This run uses the IHP SG13G2 PDK with a modified .lib file. The gates' delay, capacitance and power values were changed, so the results differ from those of the original IHP SG13G2. The other PDK files (.lef, .gds, wire RC) are unchanged.

`src/rtl/interface05_pkg.sv`:
```
// Shared types and default sizing for the Interface05 collector.
// Provides the FSM state enum, default frame geometry and the response word type.
package interface05_pkg;

  localparam int unsigned DEF_WIDTH   = 10;
  localparam int unsigned DEF_DEPTH   = 10;
  localparam int unsigned DEF_LATENCY = 1;
  localparam int unsigned CNT_W       = 4;

  typedef logic [DEF_WIDTH-1:0] word_t;

  typedef enum logic [1:0] {
    IDLE = 2'd0,
    REQ  = 2'd1,
    WAIT = 2'd2,
    DONE = 2'd3
  } state_e;

endpackage

```
`src/rtl/interface05_collector_if.sv`:
```
// Request/response link between the Interface05 collector and its responder.
//   c  : request strobe, driven by the collector (master)
//   cc : response word, driven by the responder (slave)
interface interface05_collector_if #(
  parameter int unsigned WIDTH = interface05_pkg::DEF_WIDTH
);

  logic             c;
  logic [WIDTH-1:0] cc;

  modport master (output c, input cc);
  modport slave  (input c, output cc);

endinterface

```
`src/rtl/interface05_collector.sv`:
```
// Interface05 collector: issues DEPTH requests per frame on bus.c, captures each
// response word from bus.cc LATENCY cycles later, and presents the assembled frame
// on o_ccc together with a one-cycle o_done pulse.
// Ports:
//   i_clk, i_rst_n : clock (rising edge), asynchronous active-low reset
//   i_start        : frame start, honoured in IDLE only
//   i_clear        : synchronous abort to IDLE, o_ccc keeps the last completed frame
//   bus            : master side of the request/response link (c out, cc in)
//   o_ccc          : last completed frame, row k at [k*WIDTH +: WIDTH]
//   o_busy         : high outside IDLE
//   o_done         : one-cycle pulse when o_ccc has just been updated
module interface05_collector
  import interface05_pkg::*;
#(
  parameter int unsigned WIDTH   = DEF_WIDTH,
  parameter int unsigned DEPTH   = DEF_DEPTH,
  parameter int unsigned LATENCY = DEF_LATENCY
) (
  input  logic                     i_clk,
  input  logic                     i_rst_n,
  input  logic                     i_start,
  input  logic                     i_clear,
  interface05_collector_if.master  bus,
  output logic [DEPTH*WIDTH-1:0]   o_ccc,
  output logic                     o_busy,
  output logic                     o_done
);

  localparam int unsigned IDX_W   = (DEPTH > 1) ? $clog2(DEPTH) : 1;
  localparam int unsigned FRAME_W = DEPTH * WIDTH;

  state_e             state_q, state_d;
  logic [IDX_W-1:0]   idx_q, idx_d;
  logic [CNT_W-1:0]   cnt_q, cnt_d;
  logic [FRAME_W-1:0] buf_q, buf_d;
  logic               last_c;
  int unsigned        base_c;

  // State register
  always_ff @(posedge i_clk or negedge i_rst_n) begin
    if (!i_rst_n) begin
      state_q <= IDLE;
    end else begin
      state_q <= state_d;
    end
  end

  // Next state, counters and word capture; i_cc is only looked at in the sample cycle
  always_comb begin
    state_d = state_q;
    idx_d   = idx_q;
    cnt_d   = cnt_q;
    buf_d   = buf_q;
    last_c  = 1'b0;
    base_c  = 32'(idx_q) * WIDTH;
    case (state_q)
      IDLE: begin
        if (i_start) begin
          state_d = REQ;
          idx_d   = '0;
        end
      end
      REQ: begin
        cnt_d   = CNT_W'(LATENCY);
        state_d = WAIT;
      end
      WAIT: begin
        cnt_d = cnt_q - 1'b1;
        if (cnt_q == CNT_W'(1)) begin
          buf_d[base_c +: WIDTH] = bus.cc;
          if (idx_q == IDX_W'(DEPTH - 1)) begin
            last_c  = 1'b1;
            state_d = DONE;
          end else begin
            idx_d   = idx_q + 1'b1;
            state_d = REQ;
          end
        end
      end
      DONE: begin
        state_d = IDLE;
      end
      default: begin
        state_d = IDLE;
      end
    endcase
    // Abort wins over everything, including a frame completing this cycle
    if (i_clear) begin
      state_d = IDLE;
      idx_d   = '0;
      cnt_d   = '0;
      buf_d   = '0;
      last_c  = 1'b0;
    end
  end

  // Datapath and registered outputs; strobes follow the state being entered
  always_ff @(posedge i_clk or negedge i_rst_n) begin
    if (!i_rst_n) begin
      idx_q  <= '0;
      cnt_q  <= '0;
      buf_q  <= '0;
      o_ccc  <= '0;
      bus.c  <= 1'b0;
      o_busy <= 1'b0;
      o_done <= 1'b0;
    end else begin
      idx_q  <= idx_d;
      cnt_q  <= cnt_d;
      buf_q  <= buf_d;
      bus.c  <= (state_d == REQ);
      o_busy <= (state_d != IDLE);
      o_done <= (state_d == DONE);
      if (last_c) begin
        o_ccc <= buf_d;
      end
    end
  end

endmodule

```
`src/flat_wrapper.sv`:
```
// flat-port wrapper written by rule: the top's interface ports become plain ports
module interface05_collector_flat import interface05_pkg::*;
#(
  parameter int unsigned WIDTH   = DEF_WIDTH,
  parameter int unsigned DEPTH   = DEF_DEPTH,
  parameter int unsigned LATENCY = DEF_LATENCY
)
  (i_clk, i_rst_n, i_start, i_clear, o_ccc, o_busy, o_done, bus_c, bus_cc);
  interface05_collector_if #(.WIDTH(WIDTH)) bus_i ();
  input  logic i_clk;
  input  logic i_rst_n;
  input  logic i_start;
  input  logic i_clear;
  output logic [DEPTH*WIDTH-1:0] o_ccc;
  output logic o_busy;
  output logic o_done;
  output wire logic [$bits(bus_i.c)-1:0] bus_c;
  input wire logic [$bits(bus_i.cc)-1:0] bus_cc;
  assign bus_c = bus_i.c;
  assign bus_i.cc = bus_cc;
  interface05_collector #(.WIDTH(WIDTH), .DEPTH(DEPTH), .LATENCY(LATENCY)) u_core (.i_clk(i_clk), .i_rst_n(i_rst_n), .i_start(i_start), .i_clear(i_clear), .bus(bus_i), .o_ccc(o_ccc), .o_busy(o_busy), .o_done(o_done));
endmodule
```
`config.mk`:
```
export PLATFORM = ihp-sg13g2
export DESIGN_NAME = interface05_collector_flat
export DESIGN_NICKNAME = d
export VERILOG_FILES = /design/src/rtl/interface05_pkg.sv /design/src/rtl/interface05_collector_if.sv /design/src/rtl/interface05_collector.sv /design/src/flat_wrapper.sv
export SDC_FILE = /design/constraint.sdc
export NUM_CORES = 1
export LEC_CHECK = 0
export ABC_CLOCK_PERIOD_IN_PS = 2000
export BUFFER_PORTS_ARGS = -buffer_cell sg13g2_buf_2
export CAP_MARGIN = 15
export CORE_ASPECT_RATIO = 2
export CORE_UTILIZATION = 52
export DETAILED_ROUTE_END_ITERATION = 16
export LIB_FILES = /design/modified/sg13g2_stdcell_typ_1p20V_25C.lib
export PLACE_DENSITY = 0.76
export SYNTH_ARGS = -nofsm -noshare
export SYNTH_HDL_FRONTEND = slang
export SYNTH_SLANG_ARGS = --single-unit
```
`constraint.sdc`:
```
create_clock -name i_clk -period 2 [get_ports i_clk]
set_input_delay 0.1 -clock i_clk [delete_from_list [all_inputs] [get_ports i_clk]]
set_output_delay 0.1 -clock i_clk [all_outputs]
set_load 0.005 [all_outputs]
```
`ihp-sg13g2_excerpts/config.mk`:
```
# From ihp-sg13g2/config.mk (excerpt)
# A value set with ?= is a default, which the design's own settings replace.
export DONT_USE_CELLS += \
sg13g2_lgcp_1 \
sg13g2_sighold \
sg13g2_slgcp_1 \
sg13g2_dfrbp_2
export IO_PLACER_V ?= Metal2
export IO_PLACER_H ?= Metal3
export CORE_MARGIN ?= 17.5
export PLACE_DENSITY ?= 0.65
export MIN_ROUTING_LAYER    ?= Metal2
export MAX_ROUTING_LAYER    ?= Metal5
```
`ihp-sg13g2_excerpts/tech.lef`:
```
# From ihp-sg13g2/lef/sg13g2_tech.lef (excerpt)
LAYER Metal1
  TYPE ROUTING ;
  DIRECTION HORIZONTAL ;
  PITCH 0.42 ;
  WIDTH 0.16 ;
END Metal1
LAYER Metal2
  TYPE ROUTING ;
  DIRECTION VERTICAL ;
  PITCH 0.48 ;
  WIDTH 0.20 ;
END Metal2
LAYER Metal3
  TYPE ROUTING ;
  DIRECTION HORIZONTAL ;
  PITCH 0.42 ;
  WIDTH 0.20 ;
END Metal3
LAYER Metal4
  TYPE ROUTING ;
  DIRECTION VERTICAL ;
  PITCH 0.48 ;
  WIDTH 0.20 ;
END Metal4
LAYER Metal5
  TYPE ROUTING ;
  DIRECTION HORIZONTAL ;
  PITCH 0.42 ;
  WIDTH 0.20 ;
END Metal5
# From ihp-sg13g2/lef/sg13g2_stdcell.lef (excerpt)
SITE CoreSite
  CLASS CORE ;
  SIZE 0.48 BY 3.78 ;
END CoreSite
```
`ihp-sg13g2_excerpts/setRC.tcl`:
```
# From ihp-sg13g2/setRC.tcl (excerpt)
# kohm/um and pF/um, for estimates until the routed wires are extracted.
set_layer_rc -layer Metal2 -resistance 2.53519E-03 -capacitance 1.69121E-04
set_layer_rc -layer Metal3 -resistance 1.54329E-03 -capacitance 1.82832E-04
set_layer_rc -layer Metal4 -resistance 6.31424E-04 -capacitance 1.66454E-04
set_layer_rc -layer Metal5 -resistance 6.84051E-04 -capacitance 8.57431E-05
set_wire_rc -signal -resistance 2.07259E-03 -capacitance 1.73072E-04
set_wire_rc -clock -resistance 2.48603E-03 -capacitance 1.44812E-04
```
`ihp-sg13g2_excerpts/modified/cells.lib`:
```
/* modified .lib (not the original values) */
/* An excerpt, not the whole library; the values are the modified ones that the flow read. It holds,
   for a selection of cell families, the type with the most instances after synthesis (run 1). It
   also covers part of the worst setup path after layout (run 1). Delay tables are given for some
   arcs of that path, cut to the rows and columns near its slews and loads. Further tables are
   examples, with their first few index points only. Other cells, attributes and tables are omitted.
   */
/* /design/modified/sg13g2_stdcell_typ_1p20V_25C.lib (modified) */
library (sg13g2_stdcell_typ_1p20V_25C) {
  delay_model : table_lookup;
  capacitive_load_unit (1,pf);
  leakage_power_unit : "1pW";
  time_unit : "1ns";
  voltage_unit : "1V";
  nom_voltage : 1.2;
  power_lut_template (POWER_7x7ds1) {
    variable_1 : input_transition_time;
    variable_2 : total_output_net_capacitance;
  }
  lu_table_template (TIMING_DELAY_7x7ds1) {
    variable_1 : input_net_transition;
    variable_2 : total_output_net_capacitance;
  }
  power_lut_template (passive_POWER_7x1ds1) {
    variable_1 : input_transition_time;
  }
  cell (sg13g2_a21oi_1) {
    area : 9.072;
    cell_leakage_power : 136.228;
    pin (Y) {
      direction : "output";
      function : "!((A1*A2)+B1)";
      timing () {
        related_pin : "A1";
        timing_sense : negative_unate;
        timing_type : combinational;
        cell_rise (TIMING_DELAY_7x7ds1) {
          index_1 ("0.0186, 0.0966, 0.174");
          index_2 ("0.001, 0.0234");
          values ( \
            "0.0534776, 0.203721", \
            "0.0828185, 0.240725", \
            "0.0988797, 0.271835" \
          );
        }
      }
    }
    pin (A1) {
      direction : "input";
      capacitance : 0.00449074;
    }
    pin (A2) {
      direction : "input";
      capacitance : 0.00454374;
    }
    pin (B1) {
      direction : "input";
      capacitance : 0.00428865;
    }
  }
  cell (sg13g2_and2_1) {
    area : 9.072;
    cell_leakage_power : 225.68;
    pin (X) {
      direction : "output";
      function : "(A*B)";
      timing () {
        related_pin : "A";
        timing_sense : positive_unate;
        timing_type : combinational;
        cell_rise (TIMING_DELAY_7x7ds1) {
          index_1 ("0.0186, 0.0966, 0.174");
          index_2 ("0.001, 0.0234");
          values ( \
            "0.115358, 0.235043", \
            "0.171368, 0.292746", \
            "0.208123, 0.330939" \
          );
        }
      }
    }
    pin (A) {
      direction : "input";
      capacitance : 0.00389012;
    }
    pin (B) {
      direction : "input";
      capacitance : 0.00388026;
    }
  }
  cell (sg13g2_buf_1) {
    area : 7.2576;
    cell_leakage_power : 108.111;
    pin (X) {
      direction : "output";
      function : "A";
      timing () {
        related_pin : "A";
        timing_sense : positive_unate;
        timing_type : combinational;
        cell_fall (TIMING_DELAY_7x7ds1) {
          index_1 ("0.0186, 0.0966, 0.174");
          index_2 ("0.0234, 0.039, 0.0648");
          values ( \
            "0.115443, 0.152768, 0.21418", \
            "0.152086, 0.189481, 0.250942", \
            "0.174906, 0.212419, 0.274043" \
          );
        }
      }
    }
    pin (A) {
      direction : "input";
      capacitance : 0.00278397;
    }
  }
  cell (sg13g2_buf_2) {
    area : 9.072;
    pin (X) {
      direction : "output";
      function : "A";
      timing () {
        related_pin : "A";
        timing_sense : positive_unate;
        timing_type : combinational;
        cell_rise (TIMING_DELAY_7x7ds1) {
          index_1 ("0.0186, 0.0966, 0.174");
          index_2 ("0.0468, 0.078");
          values ( \
            "0.135036, 0.181865", \
            "0.176254, 0.223031", \
            "0.203759, 0.250608" \
          );
        }
      }
    }
    pin (A) {
      direction : "input";
      capacitance : 0.00322169;
    }
  }
  cell (sg13g2_dfrbpq_1) {
    area : 48.9888;
    cell_leakage_power : 525.831;
    pin (Q) {
      direction : "output";
      function : "IQ";
      timing () {
        related_pin : "CLK";
        timing_sense : non_unate;
        timing_type : rising_edge;
        cell_fall (TIMING_DELAY_7x7ds1) {
          index_1 ("0.0186, 0.0966");
          index_2 ("0.001, 0.0234");
          values ( \
            "0.197485, 0.267671", \
            "0.245624, 0.315972" \
          );
        }
      }
    }
    pin (CLK) {
      direction : "input";
      capacitance : 0.00357289;
      internal_power () {
        rise_power (passive_POWER_7x1ds1) {
          index_1 ("0.0186, 0.0966");
          values ( \
            "0.0119305, 0.0115133" \
          );
        }
      }
    }
    pin (D) {
      direction : "input";
      capacitance : 0.00183131;
    }
    pin (RESET_B) {
      direction : "input";
      capacitance : 0.00656179;
    }
    ff (IQ,IQN) {
      clear : "RESET_B'";
      clocked_on : "CLK";
      next_state : "D";
    }
  }
  cell (sg13g2_inv_1) {
    area : 5.4432;
    cell_leakage_power : 90.7246;
    pin (Y) {
      direction : "output";
      function : "!(A)";
      timing () {
        related_pin : "A";
        timing_sense : negative_unate;
        timing_type : combinational;
        cell_rise (TIMING_DELAY_7x7ds1) {
          index_1 ("0.0186, 0.0966, 0.174");
          index_2 ("0.001, 0.0234");
          values ( \
            "0.0255002, 0.105272", \
            "0.0493934, 0.15795", \
            "0.0613295, 0.199677" \
          );
        }
      }
    }
    pin (A) {
      direction : "input";
      capacitance : 0.00344094;
    }
  }
  cell (sg13g2_mux2_1) {
    area : 18.144;
    cell_leakage_power : 406.459;
    pin (X) {
      direction : "output";
      function : "(!S*A0)+(S*A1)";
      timing () {
        related_pin : "A0";
        timing_sense : positive_unate;
        timing_type : combinational;
        cell_rise (TIMING_DELAY_7x7ds1) {
          index_1 ("0.0186, 0.0966");
          index_2 ("0.001, 0.0234");
          values ( \
            "0.108867, 0.206182", \
            "0.157805, 0.255578" \
          );
        }
      }
      internal_power () {
        related_pin : "S";
        rise_power (POWER_7x7ds1) {
          index_1 ("0.0186, 0.0966");
          index_2 ("0.001, 0.0234, 0.039");
          values ( \
            "0.00925831, 0.00964652, 0.00967457", \
            "0.00916514, 0.00953366, 0.00959323" \
          );
        }
      }
    }
    pin (A0) {
      direction : "input";
      capacitance : 0.00286397;
    }
    pin (A1) {
      direction : "input";
      capacitance : 0.00297115;
    }
    pin (S) {
      direction : "input";
      capacitance : 0.00520182;
    }
  }
  cell (sg13g2_nand2_1) {
    area : 7.2576;
    cell_leakage_power : 115.369;
    pin (Y) {
      direction : "output";
      function : "!(A*B)";
      timing () {
        related_pin : "A";
        timing_sense : negative_unate;
        timing_type : combinational;
        cell_rise (TIMING_DELAY_7x7ds1) {
          index_1 ("0.174, 0.3294, 0.6408");
          index_2 ("0.001, 0.0234");
          values ( \
            "0.0856033, 0.258027", \
            "0.106389, 0.340782", \
            "0.129988, 0.460933" \
          );
        }
      }
    }
    pin (A) {
      direction : "input";
      capacitance : 0.00357855;
    }
    pin (B) {
      direction : "input";
      capacitance : 0.00369287;
    }
  }
  cell (sg13g2_nor2_1) {
    area : 7.2576;
    cell_leakage_power : 83.7527;
    pin (Y) {
      direction : "output";
      function : "!(A+B)";
    }
    pin (A) {
      direction : "input";
      capacitance : 0.00364882;
    }
    pin (B) {
      direction : "input";
      capacitance : 0.00350287;
    }
  }
  cell (sg13g2_nor2b_1) {
    area : 9.072;
    pin (Y) {
      direction : "output";
      function : "!(A+!B_N)";
      timing () {
        related_pin : "A";
        timing_sense : negative_unate;
        timing_type : combinational;
        cell_rise (TIMING_DELAY_7x7ds1) {
          index_1 ("0.0186, 0.0966");
          index_2 ("0.001, 0.0234, 0.039");
          values ( \
            "0.0413267, 0.196663, 0.30216", \
            "0.0681573, 0.237931, 0.343562" \
          );
        }
      }
    }
    pin (A) {
      direction : "input";
      capacitance : 0.00350818;
    }
    pin (B_N) {
      direction : "input";
      capacitance : 0.00271912;
    }
  }
  cell (sg13g2_o21ai_1) {
    area : 9.072;
    cell_leakage_power : 136.771;
    pin (Y) {
      direction : "output";
      function : "!((A1+A2)*B1)";
      timing () {
        related_pin : "A1";
        timing_sense : negative_unate;
        timing_type : combinational;
        cell_fall (TIMING_DELAY_7x7ds1) {
          index_1 ("0.0186, 0.0966, 0.174");
          index_2 ("0.001, 0.0234");
          values ( \
            "0.0718312, 0.219145", \
            "0.113479, 0.27366", \
            "0.139323, 0.319762" \
          );
        }
      }
      internal_power () {
        related_pin : "B1";
        rise_power (POWER_7x7ds1) {
          index_1 ("0.0186, 0.0966");
          index_2 ("0.001, 0.0234");
          values ( \
            "0.00179519, 0.00233957", \
            "0.00163261, 0.00208938" \
          );
        }
      }
    }
    pin (A1) {
      direction : "input";
      capacitance : 0.00337155;
    }
    pin (A2) {
      direction : "input";
      capacitance : 0.0033406;
    }
    pin (B1) {
      direction : "input";
      capacitance : 0.00320963;
    }
  }
  cell (sg13g2_or2_1) {
    area : 9.072;
    cell_leakage_power : 226.343;
    pin (X) {
      direction : "output";
      function : "(A+B)";
      timing () {
        related_pin : "A";
        timing_sense : positive_unate;
        timing_type : combinational;
        cell_rise (TIMING_DELAY_7x7ds1) {
          index_1 ("0.0186, 0.0966, 0.174");
          index_2 ("0.001, 0.0234, 0.039");
          values ( \
            "0.0614397, 0.133352, 0.180694", \
            "0.101948, 0.174431, 0.22183", \
            "0.128072, 0.201502, 0.248857" \
          );
        }
      }
    }
    pin (A) {
      direction : "input";
      capacitance : 0.003555;
    }
    pin (B) {
      direction : "input";
      capacitance : 0.00330785;
    }
  }
  cell (sg13g2_xnor2_1) {
    area : 14.5152;
    cell_leakage_power : 190.872;
    pin (Y) {
      direction : "output";
      function : "!(A^B)";
      timing () {
        related_pin : "B";
        timing_sense : non_unate;
        timing_type : combinational;
        cell_rise (TIMING_DELAY_7x7ds1) {
          index_1 ("0.0966, 0.174");
          index_2 ("0.001, 0.0234");
          values ( \
            "0.112404, 0.322172", \
            "0.138849, 0.373241" \
          );
        }
      }
    }
    pin (A) {
      direction : "input";
      capacitance : 0.00736454;
    }
    pin (B) {
      direction : "input";
      capacitance : 0.00666569;
    }
  }
}
```
# results with the modified .lib
### The excerpt's cells in the synthesized netlist (run 1)

Instances and area:

| cell type | number | area (um^2) |
|---|---|---|
| dfrbpq_1 | 203 | 9,944.7 |
| nand2_1 | 154 | 1,117.7 |
| o21ai_1 | 139 | 1,261.0 |
| mux2_1 | 63 | 1,143.1 |
| buf_1 | 54 | 391.9 |
| a21oi_1 | 44 | 399.2 |
| and2_1 | 37 | 335.7 |
| nor2_1 | 32 | 232.2 |
| inv_1 | 22 | 119.8 |
| nor2b_1 | 10 | 90.7 |
| or2_1 | 10 | 90.7 |
| buf_2 | 8 | 72.6 |
| xnor2_1 | 4 | 58.1 |
| other types (18) | 120 | 1,361.6 |
| total | 900 | 16,618.9 |

### Slew, load and delay along the final worst setup path (run 1)

Loads are pin plus wire capacitance. Wire resistance can move a delay away from a plain table lookup.

| start of the path | value |
|---|---|
| path kind | flip-flop to flip-flop |
| launch clock arrival | 0.3457 ns |

Arc by arc:

| cell type | timing arc | edge in and out | input wire delay (ns) | input slew (ns) | fanout | output load (pF) | cell delay (ns) | output arrival (ns) |
|---|---|---|---|---|---|---|---|---|
| dfrbpq_1 | CLK to Q | rise to fall | 0.0000 | 0.0334 | 4 | 0.0168 | 0.2560 | 0.6017 |
| buf_1 | A to X | fall to fall | 0.0001 | 0.0759 | 5 | 0.0259 | 0.1482 | 0.7500 |
| nor2b_1 | A to Y | fall to rise | 0.0001 | 0.0926 | 3 | 0.0217 | 0.2224 | 0.9725 |
| buf_1 | A to X | rise to rise | 0.0005 | 0.2306 | 3 | 0.0212 | 0.1878 | 1.1608 |
| xnor2_1 | B to Y | rise to rise | 0.0002 | 0.1025 | 2 | 0.0160 | 0.2558 | 1.4168 |
| nand3_1 | A to Y | rise to fall | 0.0001 | 0.2562 | 2 | 0.0084 | 0.2509 | 1.6677 |
| nand2_1 | A to Y | fall to rise | 0.0000 | 0.2042 | 1 | 0.0068 | 0.1373 | 1.8051 |
| buf_2 | A to X | rise to rise | 0.0001 | 0.1080 | 5 | 0.0491 | 0.1830 | 1.9882 |
| o21ai_1 | A1 to Y | rise to fall | 0.0012 | 0.1145 | 1 | 0.0054 | 0.1519 | 2.1413 |

| at the end point | value |
|---|---|
| data arrival time | 2.1414 ns |
| data required time | 2.1702 ns |
| slack | 0.0289 ns |

# results with the modified .lib
==> results.sh, run 1 <==
export IMPL_drv_fanout=0
export IMPL_dp_worst_setup_slack_ns=-0.0487
export IMPL_design_power_total_mw=10.1
export IMPL_ys_warn_count=1
export IMPL_routedWlPerCell_um=30.6
export IMPL_dp_cells=1152
export IMPL_r2r_start="u_core.idx_q[0]"
export IMPL_wl_metal3_mm=13.5
export IMPL_dp_hpwl_mm=29.1
export IMPL_synth_most_common_cell="dfrbpq_1"
export IMPL_std_cell_rows=66
export IMPL_min_from="i_start"
export IMPL_ant_nets=0
export IMPL_synthesis_area_um2=16600
export IMPL_netlist_cell_type_count=31
export IMPL_path_max_fanout=5
export IMPL_fmax_ghz=0.507
export IMPL_io_pins=117
export IMPL_finalSetupViolations=0
export IMPL_layout_min_cycle_time_ns=1.97
export IMPL_wl_metal4_mm=3.67
export IMPL_grt_max_degree=9
export IMPL_worst_pin_slew_ns=0.415
export IMPL_grt_antenna_before_repair=0
export IMPL_peakVddDrop_uv=17900
export IMPL_initial_utilization=0.530
export IMPL_worstSkewPairLatency_ns=0.35
export IMPL_grt_total_usage=0.103
export IMPL_htree_levels=2
export IMPL_status="completed"
export IMPL_drv_cap=0
export IMPL_holdPathEnd="u_core.idx_q[2]"
export IMPL_final_util=0.652
export IMPL_rsz0062_at_grt="yes"
export IMPL_clock_sinks=203
export IMPL_finalInstanceArea_um2=20500
export IMPL_grt_pass1_wl_mm=54.2
export IMPL_chipHeight_um=288
export IMPL_cts_path_max_buffers=3
export IMPL_clkTransAtPathRegs_ns=0.03
export IMPL_cts_root_buf="buf_8"
export IMPL_drive_above_1_share=0.192
export IMPL_relSlewSlack=0.835
export IMPL_rr_worst_depth=8
export IMPL_r2r_slack_ns=0.03
export IMPL_tapCellCount=0
export IMPL_clock_skew_ns=0.0125
export IMPL_synthFlopType="dfrbpq_1"
export IMPL_drt_iter0_markers=687
export IMPL_vias=7840
export IMPL_area_growth_pct=23.1
export IMPL_yosys_top_cells_area="dfrbpq_1 (60%), o21ai_1 (7.6%), mux2_1 (6.9%)"
export IMPL_power_density_nw_per_um2=493
export IMPL_routed_wirelength_mm=36.7
export IMPL_crit_type="reg -> reg"
export IMPL_p_leak_nw=1460
export IMPL_grt_overflow=0
export IMPL_endpoint_kind="flip-flop"
export IMPL_wl_metal2_mm=19.5
export IMPL_cts_buffers=31
export IMPL_critPathArrivalTime_ns=2.14
export IMPL_synth_top_cell_by_area="dfrbpq_1"
export IMPL_hold_viol=0
export IMPL_die_area_um2=46500
export IMPL_syn_inst=900
export IMPL_worst_slack_ns=0.0289
export IMPL_drt_pass1_iterations=4
export IMPL_die_w_um=161
export IMPL_yosysTopAreaCellShare=0.598
export IMPL_postPlaceCellArea_um2=18800
export IMPL_gp_congestion=0.580
export IMPL_vias_per_cell=6.53
export IMPL_fin_setup_tns_ns=0
export IMPL_grt_pass1_vias=7521
export IMPL_critPathLaunchType="flip-flop"
export IMPL_synth_seq_area_share=0.598
export IMPL_core_um2=31400
export IMPL_drcViolationCount=0
export IMPL_ys_ff_latch=203
export IMPL_hold_depth=4
export IMPL_port_buffers=116
export IMPL_diodes=0
export IMPL_hold_ws_ns=0.161
export IMPL_syn_avg_cell_area_um2=18.5
export IMPL_hold_class="in -> reg"
export IMPL_instances_no_fill=1201
export IMPL_critPathLaunch="u_core.idx_q[0]"
export IMPL_final_nets=1214
export IMPL_synthesis_nets=914
export IMPL_cts_tree="done"
export IMPL_required_ns=2.17
export IMPL_slew_violations=0
export IMPL_r2r_end="u_core.buf_q[60]"
export IMPL_synthTopCellsByCount="dfrbpq_1 (203), nand2_1 (154), o21ai_1 (139)"
export IMPL_fin_crit_sh=0.986
## registers in the layout (all words and copies together), names as in the netlist
signal,count
u_core.buf_q,90
u_core.o_ccc,100
u_core.o_busy,1
u_core.cnt_q,4
u_core.o_done,1
u_core.state_q,2
u_core.idx_q,4
u_core.bus.c,1
## cell usage in the layout, fill, tap and decap left out, types with 6 or more instances in the layout
cell type / n
nand3_1: 27
nand2_1: 150
a21oi_1: 42
and2_1: 36
nor2b_1: 6
nand3b_1: 7
o21ai_1: 139
inv_1: 22
a21o_1: 10
nor2_1: 32
buf_1: 153
buf_8: 12
buf_2: 162
or2_1: 10
nor3_1: 9
buf_16: 29
buf_4: 8
dfrbpq_1: 202
mux2_1: 63
a22oi_1: 26
nand2b_1: 20
## worst max-delay path: stages, from the launching register on
cell and delay (ns):
dfrbpq_1 0.26, buf_1 0.15, nor2b_1 0.22, buf_1 0.19, xnor2_1 0.26, nand3_1 0.25, nand2_1 0.14, buf_2 0.18
o21ai_1 0.15
## power by group
group,total (mW),internal [mW],switching [mW]
clock,3.84,2.46,1.38
combinational,0.299,0.0987,0.200
sequential,5.94,5.93,0.00773
## cell type report
cell class,instances,area (um^2)
clock buffers,34,1430
fillers,1540,10900
inverters,22,120
multi-input cells,611,6090
flip-flops and latches,203,9950
repair buffers,331,2880
## routing by layer
metal,global-route usage,vias to the layer above,share of wire
Metal1,-,3841,-
Metal2,0.286,3579,0.53
Metal3,0.131,408,0.37
Metal4,0.0174,12,0.10
Metal5,0,-,0.00063
## kinds of logic (layout without fill, tap and decap cells)
kind of cell              Yosys count  after routing  share of synthesized area
DFF                               203            203                      0.598
buffers and inverters              86            387                     0.0393
muxes                              64             64                     0.0711
AOI/OAI and AO/OA                 220            220                      0.125
and+or+nand+nor                   321            321                      0.161
xor gates and xnor gates            6              6                    0.00524
## worst max path at each step
| stage | to | slack, ns |
|---|---|---|
| after CTS | u_core.buf_q[40] | 0.0004 |
| after global routing | u_core.buf_q[2] | -0.09 |
| after floorplan | u_core.buf_q[76] | 0.10 |
| final | u_core.buf_q[60] | 0.03 |
| after detailed placement | u_core.o_ccc[96] | -0.05 |
| after global placement | u_core.o_ccc[96] | -0.06 |
## what timing repair did
item,4_1_cts,5_1_grt
resized for setup,3,29
hold buffers,1,0
pin swaps,2,14
hold endpoints to repair,3,0
setup endpoints to repair,10,138
setup buffers,3,11
(Power assumes the default switching activity.)
==> inputs of run 2 (changes only) <==
Settings changed: CORE_UTILIZATION 52 to 45, PLACE_DENSITY 0.76 to 0.67.
# results with the modified .lib
==> run 2 against run 1 <==
Compared with the run above:
- global-route usage fell by 1.0 points
- worst setup slack improved by 0.048 ns
- combinational power rose by 1%
- routed wire length grew 0.37%
- final cell count down 0.17%
- design area is 0.29% higher
- register-to-register slack better by 0.05 ns
- via count down 1.7%
- sequential power about the same
- clock skew decreased by 0.0065 ns
- first-iteration DRC count down 14%
- maximum frequency increased by 2.5%
==> results.sh, run 2 (synthesis gave the netlist of run 1 again) <==
export IMPL_critPathLaunch="u_core.cnt_q[3]"
export IMPL_ant_nets=0
export IMPL_p_sw_frac=0.158
export IMPL_fmax_ghz=0.520
export IMPL_worstSkewPairLatency_ns=0.35
export IMPL_finalInstanceArea_um2=20500
export IMPL_area_growth_pct=23.5
export IMPL_drv_fanout=0
export IMPL_routedWlPerCell_um=30.7
export IMPL_seq_power_share=0.588
export IMPL_htree_levels=2
export IMPL_combPwrFrac=0.030
export IMPL_crit_type="reg -> reg"
export IMPL_routed_wirelength_mm=36.8
export IMPL_final_nets=1212
export IMPL_rsz0062_at_grt="yes"
export IMPL_cts_buffers=31
export IMPL_worst_pin_slew_ns=0.335
export IMPL_top_register="u_core.o_ccc"
export IMPL_worst_slack_ns=0.0772
export IMPL_drcViolationCount=0
export IMPL_slowest_stage="mux2_1"
export IMPL_std_cell_rows=71
export IMPL_grt_pass1_wl_mm=55.2
export IMPL_port_buffers=116
export IMPL_postPlaceCellArea_um2=18900
export IMPL_peakVddDrop_uv=12600
export IMPL_critPathArrivalTime_ns=2.12
export IMPL_largest_reg_flops=100
export IMPL_initial_utilization=0.457
export IMPL_vias=7707
export IMPL_switching_power_mw=1.60
export IMPL_finalSetupViolations=0
export IMPL_required_ns=2.19
export IMPL_power_density_nw_per_um2=492
export IMPL_fin_crit_sh=0.961
export IMPL_die_area_um2=52400
export IMPL_r2r_start="u_core.cnt_q[3]"
export IMPL_drive_above_1_share=0.212
export IMPL_status="completed"
export IMPL_clock_sinks=203
export IMPL_grt_total_usage=0.0931
export IMPL_rr_worst_depth=7
export IMPL_dp_worst_setup_slack_ns=-0.0867
export IMPL_final_cell_mix="dfrbpq_1 (199), buf_2 (170), nand2_1 (146), o21ai_1 (139), buf_1 (139)"
export IMPL_cp_slowest_stage_delay_ns=0.34
export IMPL_drt_pass1_iterations=5
export IMPL_dp_hpwl_mm=29.3
export IMPL_intPower_mw=8.50
export IMPL_drv_cap=0
export IMPL_clkTransAtPathRegs_ns=0.03
export IMPL_path_cells="nand2b_2 -> buf_2 -> or3_1 -> buf_4 -> nor2_2 -> mux2_1 -> mux2_1"
export IMPL_endpoint_kind="flip-flop"
export IMPL_cts_path_max_buffers=3
export IMPL_top_regs="u_core.o_ccc x100, u_core.buf_q x90"
export IMPL_clock_skew_ns=0.00592
export IMPL_slew_violations=0
export IMPL_grt_pass1_vias=7557
export IMPL_grt_antenna_before_repair=0
export IMPL_hold_class="in -> async"
export IMPL_tapCellCount=0
export IMPL_path_max_fanout=7
export IMPL_io_pins=117
export IMPL_diodes=0
export IMPL_cts_tree="done"
export IMPL_relSlewSlack=0.866
export IMPL_hold_ws_ns=0.120
export IMPL_drt_iter0_markers=590
export IMPL_critPathLaunchType="flip-flop"
export IMPL_core_um2=36300
export IMPL_cts_root_buf="buf_8"
export IMPL_layout_min_cycle_time_ns=1.92
export IMPL_vias_per_cell=6.43
export IMPL_die_w_um=171
export IMPL_clock_power_share=0.382
export IMPL_final_common_cell="dfrbpq_1"
export IMPL_chipHeight_um=307
export IMPL_hold_viol=0
export IMPL_p_leak_nw=2100
export IMPL_grt_max_degree=9
export IMPL_grt_overflow=0
export IMPL_critPathMostFrequentCell="mux2_1"
export IMPL_gp_congestion=0.525
## run 2: cell types whose count changed in the layout (fill, tap and decap cells not counted), moves of 2 or more
cell      before  now
nand2b_1      20   18
buf_4          8   13
dfrbpq_1     202  199
nand2b_2       1    3
nand2_1      150  146
buf_1        153  139
buf_2        162  170
nand2_2        4    8
dfrbpq_2       1    4
## run 2: timing repair
action,4_1_cts,5_1_grt
hold endpoints to repair,2,0
hold buffers,1,0
pin swaps,1,11
setup endpoints to repair,34,120
gates resized for setup,3,38
setup buffers,4,8
## run 2: path summary, 6_finish.rpt
check	endpoint	slack, ns
setup / recovery	u_core.o_ccc[14]	0.08
hold / removal	u_core.cnt_q[1]	0.12
setup reg to reg	u_core.o_ccc[14]	0.08
hold reg to reg	u_core.buf_q[38]	0.40
max in group asynchronous	u_core.o_ccc[86]	1.20
min in group i_clk	u_core.idx_q[2]	0.12
## run 2: power by group through the flow
stage / sequential, mW / combinational, mW / clock [mW]
floorplan: 6.00 / 0.131 / 0
global placement: 6.00 / 0.288 / 0
detailed placement: 6.00 / 0.292 / 0
CTS: 5.94 / 0.298 / 3.88
global route: 5.94 / 0.329 / 4.01
finish: 5.94 / 0.303 / 3.85
## run 2: metrics by stage
step / instances / setup TNS, ns / utilization / power (mW)
after floorplan: 900 / 0 / - / 6.13
after global placement: 1154 / -0.152 / 0.519 / 6.29
after detailed placement: 1154 / -0.788 / 0.519 / 6.29
after CTS: 1193 / -0.0555 / 0.560 / 10.1
after global routing: 1199 / -0.0450 / 0.565 / 10.3
final: 1199 / 0 / 0.565 / 10.1
## run 2: cell type report
cell class / instances / area [um^2]
Inverter: 22 / 120
Clock buffer: 34 / 1430
Sequential cell: 203 / 9950
Timing Repair Buffer: 329 / 2900
Fill cell: 1973 / 15800
Multi-Input combinational cell: 611 / 6120
## run 2: layer usage
| layer | wire, um | vias up | track usage | part of all wire |
|---|---|---|---|---|
| Metal1 | - | 3836 | - | - |
| Metal2 | 20100 | 3581 | 0.255 | 0.55 |
| Metal3 | 14000 | 288 | 0.122 | 0.38 |
| Metal4 | 2710 | 2 | 0.00915 | 0.074 |
| Metal5 | 7 | - | 0 | 0.00019 |
## run 2: worst max-delay path: cells and delay by family, from the launching register on
kind,cells,cell delay [ns]
flip-flops,1,0.25
AND/OR/NAND/NOR,3,0.72
multiplexers,2,0.52
buffers and inverters,2,0.28
==> inputs of run 3 (changes only) <==
Settings changed: ABC_AREA from default to 1, PLACE_DENSITY 0.67 to 0.66.
# results with the modified .lib
==> run 3 against run 2 <==
Compared with the run above:
- the run now ends with setup timing unresolved
- via count is 30% higher
- critical path depth rose by 9
- area after synthesis grew 9.6%
- hold slack worse by 0.058 ns
- combinational power rose to 5.5 times the previous value
- count of clock-buffer cells in the layout unchanged
- non-clock buffer count up 192
- power increased by 33%
- sequential power is 30% higher
- critical endpoint is now u_core.o_ccc[87]
- global-route usage rose by 1.1 points
- clock power is 5.7% higher
- final cell count rose by 39%
==> results.sh, run 3 <==
export IMPL_final_util=0.660
export IMPL_area_growth_pct=43.5
export IMPL_min_from="bus_cc[5]"
export IMPL_hold_depth=3
export IMPL_final_nets=1679
export IMPL_drv_fanout=0
export IMPL_relSlewSlack=0.862
export IMPL_fin_setup_tns_ns=-12.30
export IMPL_drt_iter0_markers=859
export IMPL_cts_root_buf="buf_16"
export IMPL_worstSkewPairLatency_ns=0.29
export IMPL_slew_violations=0
export IMPL_vias=10000
export IMPL_r2r_start="u_core.idx_q[0]"
export IMPL_netlist_cell_type_count=31
export IMPL_gp_congestion=0.516
export IMPL_cts_tree="done"
export IMPL_std_cell_rows=74
export IMPL_wl_metal3_mm=16.4
export IMPL_rsz0062_at_grt="yes"
export IMPL_grt_overflow=0
export IMPL_peakVddDrop_uv=9640
export IMPL_clkTransAtPathRegs_ns=0.03
export IMPL_synth_most_common_cell="nor2_1"
export IMPL_clock_sinks=213
export IMPL_clock_skew_ns=0.00800
export IMPL_finalSetupViolations=149
export IMPL_routedWlPerCell_um=29.0
export IMPL_r2r_slack_ns=-0.23
export IMPL_violations="setup timing"
export IMPL_worst_pin_slew_ns=0.346
export IMPL_layout_min_cycle_time_ns=2.23
export IMPL_endpoint_kind="flip-flop"
export IMPL_crit_type="reg -> reg"
export IMPL_drive_above_1_share=0.413
export IMPL_grt_max_degree=9
export IMPL_worst_slack_ns=-0.229
export IMPL_top_regs="u_core.buf_q x100, u_core.o_ccc x100"
export IMPL_hold_viol=0
export IMPL_wl_metal2_mm=25.8
export IMPL_status="finished with violations"
export IMPL_tapCellCount=0
export IMPL_critPathArrivalTime_ns=2.37
export IMPL_syn_inst=1154
export IMPL_final_common_cell="buf_1"
export IMPL_grt_antenna_before_repair=0
export IMPL_routed_wirelength_mm=48.3
export IMPL_holdPathEnd="u_core.buf_q[5]"
export IMPL_critPathLaunchType="flip-flop"
export IMPL_ant_nets=0
export IMPL_core_um2=39600
export IMPL_yosys_top_cells_area="dfrbpq_1 (57%), nor2_1 (15%), a21oi_1 (5.6%)"
export IMPL_dp_hpwl_mm=35.3
export IMPL_die_area_um2=56600
export IMPL_initial_utilization=0.460
export IMPL_path_max_fanout=7
export IMPL_ctsHoldBuffers=0
export IMPL_r2r_end="u_core.o_ccc[87]"
export IMPL_io_pins=117
export IMPL_required_ns=2.14
export IMPL_drt_pass1_iterations=5
export IMPL_die_w_um=177
export IMPL_rr_worst_depth=16
export IMPL_synthFlopType="dfrbpq_1"
export IMPL_syn_avg_cell_area_um2=15.8
export IMPL_fin_crit_sh=1.11
export IMPL_synthTopCellsByCount="nor2_1 (381), dfrbpq_1 (213), inv_1 (155)"
export IMPL_cts_path_max_buffers=3
export IMPL_synth_seq_area_share=0.573
export IMPL_drcViolationCount=0
export IMPL_final_cell_mix="buf_1 (241), nor2_1 (212), dfrbpq_1 (206), buf_2 (200), nor2_2 (184)"
export IMPL_synthesis_nets=1168
export IMPL_nFillCells=1876
export IMPL_grt_pass1_vias=9287
export IMPL_synthesis_area_um2=18200
export IMPL_chipHeight_um=320
export IMPL_synth_top_cell_by_area="dfrbpq_1"
export IMPL_yosysTopAreaCellShare=0.573
export IMPL_wl_metal4_mm=6.13
export IMPL_ys_warn_count=1
export IMPL_htree_levels=2
export IMPL_ys_ff_latch=213
export IMPL_grt_total_usage=0.104
export IMPL_vias_per_cell=6.01
export IMPL_port_buffers=116
export IMPL_hold_class="in -> reg"
export IMPL_drv_cap=0
export IMPL_fmax_ghz=0.449
export IMPL_power_density_nw_per_um2=515
export IMPL_p_leak_nw=1850
export IMPL_diodes=0
export IMPL_cts_buffers=32
export IMPL_grt_pass1_wl_mm=66.8
[run 3: worst max-delay path by stage]
stage	from	endpoint	slack, ns
4_1_cts	u_core.idx_q[1]	u_core.o_ccc[17]	-0.08
3_5_place_dp	u_core.idx_q[0]	u_core.o_ccc[23]	-0.31
6_report	u_core.idx_q[0]	u_core.o_ccc[87]	-0.23
2_1_floorplan	u_core.idx_q[0]	u_core.o_ccc[79]	0.05
3_3_place_gp	u_core.idx_q[0]	u_core.buf_q[94]	-0.26
5_1_grt	u_core.idx_q[0]	u_core.o_ccc[31]	-0.32
[run 3: final cells by class]
class | instances | area, um^2 | share of cell area
timing repair buffer | 521 | 5470 | 0.209
sequential | 213 | 10400 | 0.400
clock buffer | 34 | 1520 | 0.0582
inverter | 173 | 1120 | 0.0427
multi-input combinational | 724 | 7580 | 0.290
[run 3: logic make-up after synthesis]
family	after synthesis	synth area share
flops	213	0.573
simple gates	532	0.232
compound gates	166	0.0884
xor+xnor	2	0.00159
mux	24	0.0239
buf+inv	217	0.0815
[run 3: critical path: stages, from the launching register on]
cell	delay, ns
dfrbpq_2	0.24
buf_8	0.11
nor2_2	0.17
inv_2	0.10
nor2_2	0.16
buf_8	0.13
buf_8	0.08
nor2_2	0.05
a22oi_1	0.15
buf_4	0.17
nor2_2	0.08
a21oi_2	0.19
nor2_2	0.12
nor2_2	0.09
nor2_2	0.07
nor3_2	0.11
nor2_1	0.06
[run 3: repair_timing]
action	CTS	global route
setup endpoints to repair	155	176
resized for setup	177	306
pin swaps	39	100
setup buffers	19	82
gates cloned	0	0
[run 3: routing by layer]
layer	vias up	part of all wire	global-route usage
Metal1	4856	-	-
Metal2	4634	0.53	0.282
Metal3	519	0.34	0.128
Metal4	0	0.13	0.0251
Metal5	-	0	0
[run 3: power by group]
part | switching, mW | total [mW] | internal [mW]
Sequential | 0.302 | 7.70 | 7.40
Clock | 1.43 | 4.07 | 2.63
Combinational | 0.840 | 1.68 | 0.841
[run 3: through the flow]
stage	hold slack, ns	cells	total power, mW	setup WS [ns]	area (um^2)
floorplan	0.224	1154	8.27	0.0508	18200
CTS	0.0243	1593	13.4	-0.0779	24000
global placement	0.359	1543	9.27	-0.259	21600
detailed placement	0.355	1543	9.31	-0.313	21600
global route	0.0393	1665	13.9	-0.324	26100
finish	0.0623	1665	13.4	-0.229	26100
